$ cat src/rtl/uart_rx.sv
// uart_rx: 8N1-style UART receiver driven by an OVS x baud tick.
// Ports: clk, rst (sync, active-high), s_tick (oversample pulse),
//   rx (async line, idle high) -> dout (last word),
//   rx_done_tick (1-clk strobe), frame_err (stop sampled low),
//   busy (state != IDLE).
module uart_rx #(
    parameter int DBIT    = 8,
    parameter int SB_TICK = 16,
    parameter int OVS     = 16
) (
    input  logic            clk,
    input  logic            rst,
    input  logic            s_tick,
    input  logic            rx,
    output logic [DBIT-1:0] dout,
    output logic            rx_done_tick,
    output logic            frame_err,
    output logic            busy
);

    localparam int SMAX = (OVS > SB_TICK) ? OVS : SB_TICK;
    localparam int SW   = $clog2(SMAX);
    localparam int NW   = $clog2(DBIT);

    localparam logic [SW-1:0] S_HALF = SW'(OVS / 2 - 1);
    localparam logic [SW-1:0] S_BIT  = SW'(OVS - 1);
    localparam logic [SW-1:0] S_STOP = SW'(SB_TICK - 1);
    localparam logic [NW-1:0] N_LAST = NW'(DBIT - 1);

    typedef enum logic [2:0] {
        ST_IDLE,
        ST_START,
        ST_DATA,
        ST_STOP,
        ST_BRK
    } state_t;

    state_t            r_state;
    logic [1:0]        r_sync;
    logic [SW-1:0]     r_s;
    logic [NW-1:0]     r_n;
    logic [DBIT-1:0]   r_b;
    logic [DBIT-1:0]   r_dout;
    logic              r_done;
    logic              r_ferr;
    logic              w_rx_s;

    assign w_rx_s       = r_sync[1];
    assign dout         = r_dout;
    assign rx_done_tick = r_done;
    assign frame_err    = r_ferr;
    assign busy         = (r_state != ST_IDLE);

    always_ff @(posedge clk) begin
        if (rst) begin
            r_state <= ST_IDLE;
            r_sync  <= 2'b11;
            r_s     <= '0;
            r_n     <= '0;
            r_b     <= '0;
            r_dout  <= '0;
            r_done  <= 1'b0;
            r_ferr  <= 1'b0;
        end else begin
            r_sync <= {r_sync[0], rx};
            r_done <= 1'b0;
            unique case (r_state)
                ST_IDLE: begin
                    if (!w_rx_s) begin
                        r_state <= ST_START;
                        r_s     <= '0;
                    end
                end
                ST_START: begin
                    if (s_tick) begin
                        if (r_s == S_HALF) begin
                            // Mid start bit: a high line here was a glitch.
                            if (!w_rx_s) begin
                                r_state <= ST_DATA;
                                r_s     <= '0;
                                r_n     <= '0;
                            end else begin
                                r_state <= ST_IDLE;
                            end
                        end else begin
                            r_s <= r_s + SW'(1);
                        end
                    end
                end
                ST_DATA: begin
                    if (s_tick) begin
                        if (r_s == S_BIT) begin
                            r_s <= '0;
                            r_b <= {w_rx_s, r_b[DBIT-1:1]};
                            if (r_n == N_LAST) begin
                                r_state <= ST_STOP;
                            end else begin
                                r_n <= r_n + NW'(1);
                            end
                        end else begin
                            r_s <= r_s + SW'(1);
                        end
                    end
                end
                ST_STOP: begin
                    if (s_tick) begin
                        if (r_s == S_STOP) begin
                            r_dout  <= r_b;
                            r_done  <= 1'b1;
                            r_ferr  <= ~w_rx_s;
                            // A low stop means break: wait for the line
                            // to rise before hunting for a new start.
                            r_state <= w_rx_s ? ST_IDLE : ST_BRK;
                        end else begin
                            r_s <= r_s + SW'(1);
                        end
                    end
                end
                ST_BRK: begin
                    if (w_rx_s) begin
                        r_state <= ST_IDLE;
                    end
                end
                default: begin
                    r_state <= ST_IDLE;
                end
            endcase
        end
    end

endmodule

$ cat config.mk
export PLATFORM = ihp-sg13g2
export DESIGN_NAME = uart_rx
export DESIGN_NICKNAME = d
export VERILOG_FILES = /design/src/rtl/uart_rx.sv
export SDC_FILE = /design/constraint.sdc
export NUM_CORES = 1
export LEC_CHECK = 0
export BUFFER_PORTS_ARGS = -buffer_cell sg13g2_buf_2
export CAP_MARGIN = 40
export CORE_ASPECT_RATIO = 0.6
export CORE_MARGIN = 35
export CORE_UTILIZATION = 35
export DETAILED_ROUTE_END_ITERATION = 10
export HOLD_SLACK_MARGIN = 0.1
export SYNTH_ARGS = -nofsm -noshare
export SYNTH_HDL_FRONTEND = slang
export SYNTH_SLANG_ARGS = --single-unit
$ cat constraint.sdc
create_clock -name clk -period 3.39 [get_ports clk]
set_input_delay 0.678 -clock clk [delete_from_list [all_inputs] [get_ports clk]]
set_output_delay 0.678 -clock clk [all_outputs]
set_load 0.05 [all_outputs]
Word level (Yosys, flattened, before mapping)
Index checks and enable logic that the tools add are counted.
{"block": "op_classes", "add_sub_neg": 2, "n_eq_ne": 19, "muxes": 28, "n_bitwise": 3, "n_reduce_logical": 10}
{"cell": "$mux 3", "n": 16}
{"cell": "$mux 4", "n": 7}
{"cell": "$ne 2x2->1 const B", "n": 12}
{"cell": "$pmux 4 s4", "n": 1}
{"cell": "$pmux 3 s5", "n": 1}
{"cell": "$reduce_and 9->1", "n": 1}
{"cell": "$reduce_and 7->1", "n": 1}
{"cell": "$eq 3x2->1 const B", "n": 2}
{"cell": "$eq 3x3->1 const B", "n": 2}
{"cell": "$pmux 3 s2", "n": 1}
{"cell": "$reduce_and 3->1", "n": 2}
{"cell": "$reduce_and 5->1", "n": 1}
{"cell": "$add 4x1->4 const B", "n": 1}
{"cell": "$eq 4x3->1 const B", "n": 1}
{"cell": "$eq 4x4->1 const B", "n": 1}
{"cell": "$reduce_bool 4->1", "n": 1}
{"cell": "$add 3x1->3 const B", "n": 1}
{"cell": "$eq 3x1->1 const B", "n": 1}
{"cell": "$logic_not 3->1", "n": 1}
{"cell": "$not 1->1", "n": 3}
{"cell": "$reduce_bool 3->1", "n": 1}
{"cell": "$reduce_or 3->1", "n": 1}
{"cell": "$mux 2", "n": 1}
{"cell": "$reduce_bool 2->1", "n": 1}
{"cell": "$mux 1", "n": 1}
{"block": "totals", "register_bits": 30, "out_inout_bits": 11, "word_cells": 70}

Logic depth before layout (Yosys ltp)
Gate-level depths: netlist of run 1.
{"block": "logic_depth", "ltp_word": 5, "ltp_mapped": 7, "depth_no_buf": 5}

Worst setup path before layout of run 1
OpenSTA, ideal clock, no wires.
{"block": "synth_path", "kind": "input to register", "from": "input port s_tick", "to": "register r_state[2]", "setup_time_ns": 0.122, "arrival_time_ns": 1.312, "path_slack_ns": 1.957, "stages": 4, "path_buffers": 1, "path_cell_list": "nand3_1 > buf_4 > a221oi_1 > mux2_1"}
{"block": "synth_via", "elab_chain_len": 2, "word_cells_on_any_way": 4, "cone_classes": "3 x eq/ne; 1 x reduce/logical"}
{"element": "start: declaration", "line_no": "13", "rtl": "input logic s_tick,"}
{"element": "$ne 2x2->1 (no source line)"}
{"element": "$reduce_and 9->1 (no source line) (*)"}
{"element": "end signal: assignment", "line_no": "113", "rtl": "r_state <= w_rx_s ? ST_IDLE : ST_BRK;"}
{"element": "end: declaration", "line_no": "38", "rtl": "state_t r_state;"}
Mark *: on every way between the ends. The rest lies on a longest branch, timed or not.
A chain may end at the register's enable or synchronous reset.

Worst setup path in the final report of run 1
{"block": "layout_path", "from": "register r_state[2]", "to": "output port busy"}
{"block": "layout_via", "elab_chain_len": 1}
{"element": "$reduce_bool 3->1", "line_no": "52", "rtl": "assign busy = (r_state != ST_IDLE);"}
{"element": "end: declaration", "line_no": "18", "rtl": "output logic busy"}
Every way passes these cells.

==> summary.md, run 1 <==
| Metric | Value |
|---|---|
| Post-layout net count | `229` |
| Max Fanout on Critical Path | `8` |
| DRC Markers | `0` |
| #FFs+latches synth | `30` |
| Pre-CTS WS | `1.628 ns` |
| Tightest Pin Transition | `0.3583 ns` |
| Fillcell total | `477` |
| H-Tree Depth | `3` |
| Share of layout cells above drive strength 1 | `between 10% and 20%` |
| Mapped Area | `between 2000 and 3000 um2` |
| Simple-Gate Fraction of Synth Area | `26.41%` |
| Via density | `5.413` |
| Critical path type | `register to output pin` |
| Total global routing overflow | `0` |
| Worst Setup SP | `r_state[2]` |
| Sinks on Clock Net | `30` |
| Drt wl/cell | `20.53 um` |
| Worst hold start | `r_sync[0]` |
| Compound-cell area share of the yosys netlist | `13.11%` |
| Status | `complete, no violations` |
| Worst-path clk slew | `approximately 0.04 ns` |
| Slew HR | `85.71%` |
| Root buf cell | `buf_4` |
| Number of synthesis warnings | `1` |
| Synth top area share | `a little over half` |
| Number of global-route vias before repair | `1283` |
| Area Overhead vs Synth | `17.50%` |
| Largest family of logic cells by synthesized area | `simple AND/OR/NAND/NOR gates` |
| R2r endpoint | `r_state[2]` |
| Tot Pwr | `0.8345 mW` |
| Final Setup Violations | `0` |
| Number of placement rows | `17` |
| Fmax | `640.7 MHz` |
| Final WS setup | `1.829 ns` |
| Hold Crit Class | `register to register` |
| CP Launch Type | `register` |
| Hold endpoint | `r_sync[1]` |
| Crit path DAT | `0.88 ns` |
| Clk_skew | `0.002173 ns` |
| MaxCap Viol Count | `0` |
| CTS tree | `built` |
| CTS Buf Count | `9` |
| Top-count cell post-synth | `nand2_1` |
| CP Capture Type | `output pin` |
| Die H | `138.4 um` |
| CTS hold repair buffers | `0` |
| FF-to-FF Start | `r_s[0]` |
| Skew-Pair Late Insertion Delay | `0.22 ns` |
| Starting density of the core | `37.30%` |
| Initial antenna violation count | `0` |
| Ant diodes | `0` |
| Slowest stage delay, CP | `0.23 ns` |
| Core Area | `7310 um2` |
| Post-synthesis cell count | `170` |
| Reg-to-reg setup timing slack | `about 2.0 ns` |
| RSZ-0062 raised after global routing | `no` |
| Post-cts resize count | `0` |
| Synthesized area per cell | `roughly 16 um2` |
| Die area | `25450 um2` |
| Final hold vios | `0` |
| Fin util | `43.83%` |
| Peak supply drop | `0.001824 V` |
| Area contributors post-synth | `dfrbpq_1, nand2_1, a21oi_1` |
| Pre-antenna DRT Iters | `2` |
| R2R depth | `4` |
| P_leak | `261.2 nW` |
| First-pass GRT wire length | `between 7 and 8 mm` |
| Routed Antenna Nets | `0` |
| Crit-path cells | `buf_1 > nand2b_1 > buf_2` |
| Via Count | `1218` |
| First DRT Iteration DRCs | `50` |
| Total track usage | `~2.6%` |
| Clock Path Buffers | `2` |
| Register area share after synthesis | `a little over half` |
| Well-Tap Cells | `0` |
| Top post-synthesis cells by count | `nand2_1, dfrbpq_1, a21oi_1` |
| Fin Setup TNS | `0 ns` |
| Post-synth top area cell | `dfrbpq_1` |
| Prevailing post-synth register cell | `dfrbpq_1` |
| Final period util | `about 46%` |
| Slowest cell on crit path | `dfrbpq_1` |
| Hold Crit Depth | `1` |
| Die span in x | `around 180 um` |
| Worst EP required | `2.71 ns` |
| Port Buffer Count | `14` |
| WL final | `4.619 mm` |
| Min cycle time layout | `1.561 ns` |
| Postcts setup bufs | `0` |
| Post-synthesis mux area share | `1.996%` |
| # IOs | `15` |
| Largest net degree at the start of global routing | `9` |
| Max-fanout violation count | `0` |
| Pwr dens | `~260 nW/um2` |
| Xor/xnor cell area share of the yosys netlist | `0.5323%` |
| Post-DP HPWL | `3.514 mm` |
| Final Wtd Congestion | `about 0.47` |
| Slew Viols, Final | `0` |
| Post-synthesis cell type count | `28` |
[final cells by class]
type	instances	area, um2	area share [%]
clock buffers	9	130.6	4.077
multi-input cells	124	1147	35.79
clock inverters	2	10.89	0.3398
tie cells	30	217.7	6.795
inverters	8	43.55	1.359
flip-flops and latches	30	1470	45.87
repair buffers	22	185.1	5.776
[through the flow]
step / hold slack (ns) / std cells / instance area [um2]
floorplan: 0.2665 / 199 / 2938
global placement: 0.2678 / 214 / 3063
detailed placement: 0.2731 / 214 / 3063
CTS: 0.2864 / 225 / 3204
global route: 0.2941 / 225 / 3204
finish: 0.2842 / 225 / 3204
[cells in the final DEF (no fill, tap or decap), drive strengths merged, types with 5 or more instances in the layout]
master / synthesis / final
o21ai: 5 / 5
dfrbpq: 30 / 30
nor2: 10 / 10
inv: 8 / 10
or2: 6 / 6
nand2: 37 / 37
a21oi: 23 / 23
buf: 7 / 31
nor3: 6 / 6
tiehi: 1 / 30
a21o: 5 / 5
nand3: 7 / 7
[worst max-delay path, delay by kind of cell, from the launching register on]
kind | cells | cell delay, ns
flip-flops | 1 | 0.23
buffers and inverters | 2 | 0.33
AND/OR/NAND/NOR | 1 | 0.10
[worst max path at each step]
stage	endpoint	slack (ns)	depth (start not counted)
2_1_floorplan	r_state[2]	1.96	4
3_3_place_gp	r_state[2]	1.67	4
3_5_place_dp	r_state[2]	1.63	4
4_1_cts	busy	1.81	3
5_1_grt	busy	1.76	3
6_report	busy	1.83	3
[layer usage]
| metal | share of wire, % | track usage [%] | up-vias | wire, um |
|---|---|---|---|---|
| Metal5 | 0 | 0 | - | 0 |
| Metal4 | 0.48 | 0 | 0 | 22 |
| Metal3 | 51 | 4.978 | 4 | 2346 |
| Metal2 | 49 | 5.320 | 531 | 2250 |
| Metal1 | - | - | 683 | - |
[sequential cells by signal (all words and copies together), names as in the netlist]
register / count
rx_done_tick: 1
r_state: 3
r_b: 8
dout: 8
r_sync: 2
r_n: 3
r_s: 4
frame_err: 1
[power breakdown]
group	internal (mW)	switching, mW
combinational	0.0522	0.0838
clock	0.0985	0.0834
sequential	0.501	0.0153
[kinds of logic (layout without fill, tap and decap cells)]
logic type,Yosys count,count (layout)
AOI/OAI and AO/OA,36,36
xor gates and xnor gates,1,1
buffers and inverters,15,41
DFF,30,30
muxes,3,3
other,1,30
and+or+nand+nor,84,84
No activity file was read; power rests on OpenSTA's default activity.
==> run 2, diff against run 1 <==
--- a/config.mk
+++ b/config.mk
@@ -5,6 +5,7 @@
 export SDC_FILE = /design/constraint.sdc
 export NUM_CORES = 1
 export LEC_CHECK = 0
+export ABC_AREA = 1
 export BUFFER_PORTS_ARGS = -buffer_cell sg13g2_buf_2
 export CAP_MARGIN = 40
 export CORE_ASPECT_RATIO = 0.6
==> constraint.sdc (replaced) <==
create_clock -name clk -period 1.62 [get_ports clk]
set_input_delay 0.324 -clock clk [delete_from_list [all_inputs] [get_ports clk]]
set_output_delay 0.324 -clock clk [all_outputs]
set_load 0.05 [all_outputs]
==> summary.md, run 2 <==
| Metric | Value |
|---|---|
| Status | `complete, no violations` |
| Total track usage | `2.540%` |
| Pwr dens | `575.5 nW/um2` |
| Max Fanout on Critical Path | `8` |
| Critical path's most frequent cell | `nand2_2` |
| Register area share after synthesis | `51.66%` |
| Slowest stage delay, CP | `approximately 0.22 ns` |
| Hold endpoint | `r_sync[0]` |
| Prevailing post-synth register cell | `dfrbpq_1` |
| Largest net degree at the start of global routing | `9` |
| Post-synthesis cell count | `191` |
| Critical path type | `register to register` |
| Core Area | `7464 um2` |
| CP Launch Type | `register` |
| Post-synthesis cell type count | `23` |
| RSZ-0062 raised after global routing | `no` |
| Post-cts resize count | `0` |
| R2R depth | `9` |
| First DRT Iteration DRCs | `44` |
| Switching Fraction | `25.80%` |
| Share of layout cells above drive strength 1 | `about an eighth` |
| CTS hold repair buffers | `0` |
| Worst EP required | `between 1.5 and 2 ns` |
| Reg-to-reg setup timing slack | `0.33 ns` |
| Die span in x | `186.4 um` |
| H-Tree Depth | `3` |
| Number of placement rows | `17` |
| R2r endpoint | `dout[6]` |
| CTS tree | `built` |
| Clk_skew | `0.005096 ns` |
| Crit-path cells | `nand3_1 > nor2_2 > nand2_2 > inv_4 > nand2_2 > inv_8 > buf_1 > o21ai_1 > a21oi_2` |
| Final hold vios | `0` |
| Die H | `139.8 um` |
| Ant diodes | `0` |
| Clock Path Buffers | `2` |
| Buffer and inverter count on the worst path | `3` |
| Via density | `5.153` |
| Max-fanout violation count | `0` |
| Most common cell after layout, fill and taps aside | `nand2_1` |
| Synthesized area per cell | `14.90 um2` |
| Initial antenna violation count | `0` |
| Total global routing overflow | `0` |
| Slew HR | `91.26%` |
| Hold Crit Depth | `2` |
| Fin Setup TNS | `0 ns` |
| DRC Markers | `0` |
| Hold Crit Class | `input port to register` |
| Die area | `26060 um2` |
| Worst-path clk slew | `roughly 0.04 ns` |
| Worst hold start | `rx` |
| Xor/xnor cell area share of the yosys netlist | `0%` |
| Crit path DAT | `between 1 and 1.5 ns` |
| Area contributors post-synth | `dfrbpq_1, nand2_1, a21oi_1` |
| Metal2 Use GR | `4.907%` |
| # IOs | `15` |
| Slew Viols, Final | `0` |
| Clock share of power | `20.0%` |
| Metal4 usage | `0%` |
| Grt peak-use layer | `Metal3` |
| Number of global-route vias before repair | `1326` |
| Simple-Gate Fraction of Synth Area | `24.23%` |
| Final period util | `between 70% and 80%` |
| Postcts setup bufs | `0` |
| Drt wl/cell | `18.79 um` |
| Post-DP HPWL | `3.694 mm` |
| Port Buffer Count | `14` |
| Fin util | `43.90%` |
| Post-layout net count | `252` |
| P_int | `1.399 mW` |
| Tightest Pin Transition | `0.2191 ns` |
| Share of power burned in registers | `57.9%` |
| Area Overhead vs Synth | `15.18%` |
| CTS Buf Count | `9` |
| Via Count | `1278` |
| WL final | `4.659 mm` |
| Synth top area share | `51.66%` |
| Sinks on Clock Net | `30` |
| GR Util Metal3 | `5.199%` |
| CP Capture Type | `register` |
| Largest family of logic cells by synthesized area | `simple AND/OR/NAND/NOR gates` |
| Well-Tap Cells | `0` |
| Mapped Area | `2845 um2` |
| Peak supply drop | `roughly 0.0098 V` |
| Compound-cell area share of the yosys netlist | `between 10% and 20%` |
| Min cycle time layout | `1.291 ns` |
| Skew-Pair Late Insertion Delay | `0.22 ns` |
| Final Setup Violations | `0` |
| #FFs+latches synth | `30` |
| Pre-antenna DRT Iters | `4` |
| Top-count cell post-synth | `nand2_1` |
| Final Wtd Congestion | `0.4886` |
| FF-to-FF Start | `r_s[1]` |
| Leading cell types in the layout, fill and taps excluded | `nand2_1, dfrbpq_1, tiehi, inv_1, a21oi_1` |
| Root buf cell | `buf_4` |
| Fmax | `774.8 MHz` |
| First-pass GRT wire length | `between 7 and 8 mm` |
| Net switching power | `0.4866 mW` |
| Gate power share | `between 20 and 25%` |
| Number of synthesis warnings | `1` |
| Post-synthesis mux area share | `0%` |
| Post-synth top area cell | `dfrbpq_1` |
| MaxCap Viol Count | `0` |
| P_leak | `between 200 and 300 nW` |
| Routed Antenna Nets | `0` |
| Starting density of the core | `38.11%` |
| Slowest cell on crit path | `dfrbpq_1` |
| Crit path max-delay family | `simple AND/OR/NAND/NOR gates` |
| Top post-synthesis cells by count | `nand2_1, dfrbpq_1, inv_1` |
## run 2: changes by cell type after synthesis, moves of 4 or more
cell     before  now
a21o_1        5    0
buf_1         5    1
nor2_1        8   20
or2_1         4    0
o21ai_1       5   21
inv_1         8   23
## run 2: cell type report
type,count,area (um2)
inverters,25,154.2
clock inverters,2,10.89
multi-input cells,130,1109
fillers,468,4188
clock buffers,9,130.6
tie cells,30,217.7
flip-flops and latches,30,1470
repair buffers,22,185.1
## run 2: kinds of logic after synthesis
logic type	count (synthesis)
AND/OR/NAND/NOR	85
AO/OA/AOI/OAI	45
flip-flops	30
buffers and inverters	30
other	1
## run 2: worst max-delay path by stage
stage                    to  startpoint  slack [ns]  depth (start not counted)
floorplan           dout[5]      r_s[1]        0.60                          9
global route        dout[4]      r_s[1]        0.22                          9
CTS                 dout[6]      r_s[1]        0.34                          9
finish              dout[6]      r_s[1]        0.33                          9
global placement    dout[5]      r_s[1]        0.44                          9
detailed placement  dout[6]      r_s[1]        0.35                          9
## run 2: power groups by stage
| stage | Combinational [mW] | Sequential [mW] | Clock (mW) |
|---|---|---|---|
| 3_3_place_gp | 0.413 | 1.10 | 0 |
| 3_5_place_dp | 0.408 | 1.10 | 0 |
| 2_1_floorplan | 0.317 | 1.10 | 0 |
| 6_report | 0.416 | 1.09 | 0.378 |
| 5_1_grt | 0.460 | 1.10 | 0.418 |
| 4_1_cts | 0.410 | 1.09 | 0.392 |
## run 2: routing by layer
metal / routed length (um) / up-vias / share of wire, %
Metal3: 2486 / 6 / 53
Metal5: 0 / - / 0
Metal2: 2119 / 551 / 45
Metal4: 53 / 0 / 1.1
Metal1: - / 721 / -
## run 2: per-stage QoR
stage                     cell area, um2  power (mW)  setup slack (ns)  hold WS (ns)  cells
after floorplan                     3055       1.414            0.5995        0.2526    220
after global placement              3135       1.514            0.4385        0.2566    237
after detailed placement            3135       1.511            0.3503        0.2584    237
after CTS                           3277       1.894            0.3357        0.2526    248
after global routing                3277       1.974            0.2220        0.2398    248
final                               3277       1.886            0.3293        0.2639    248
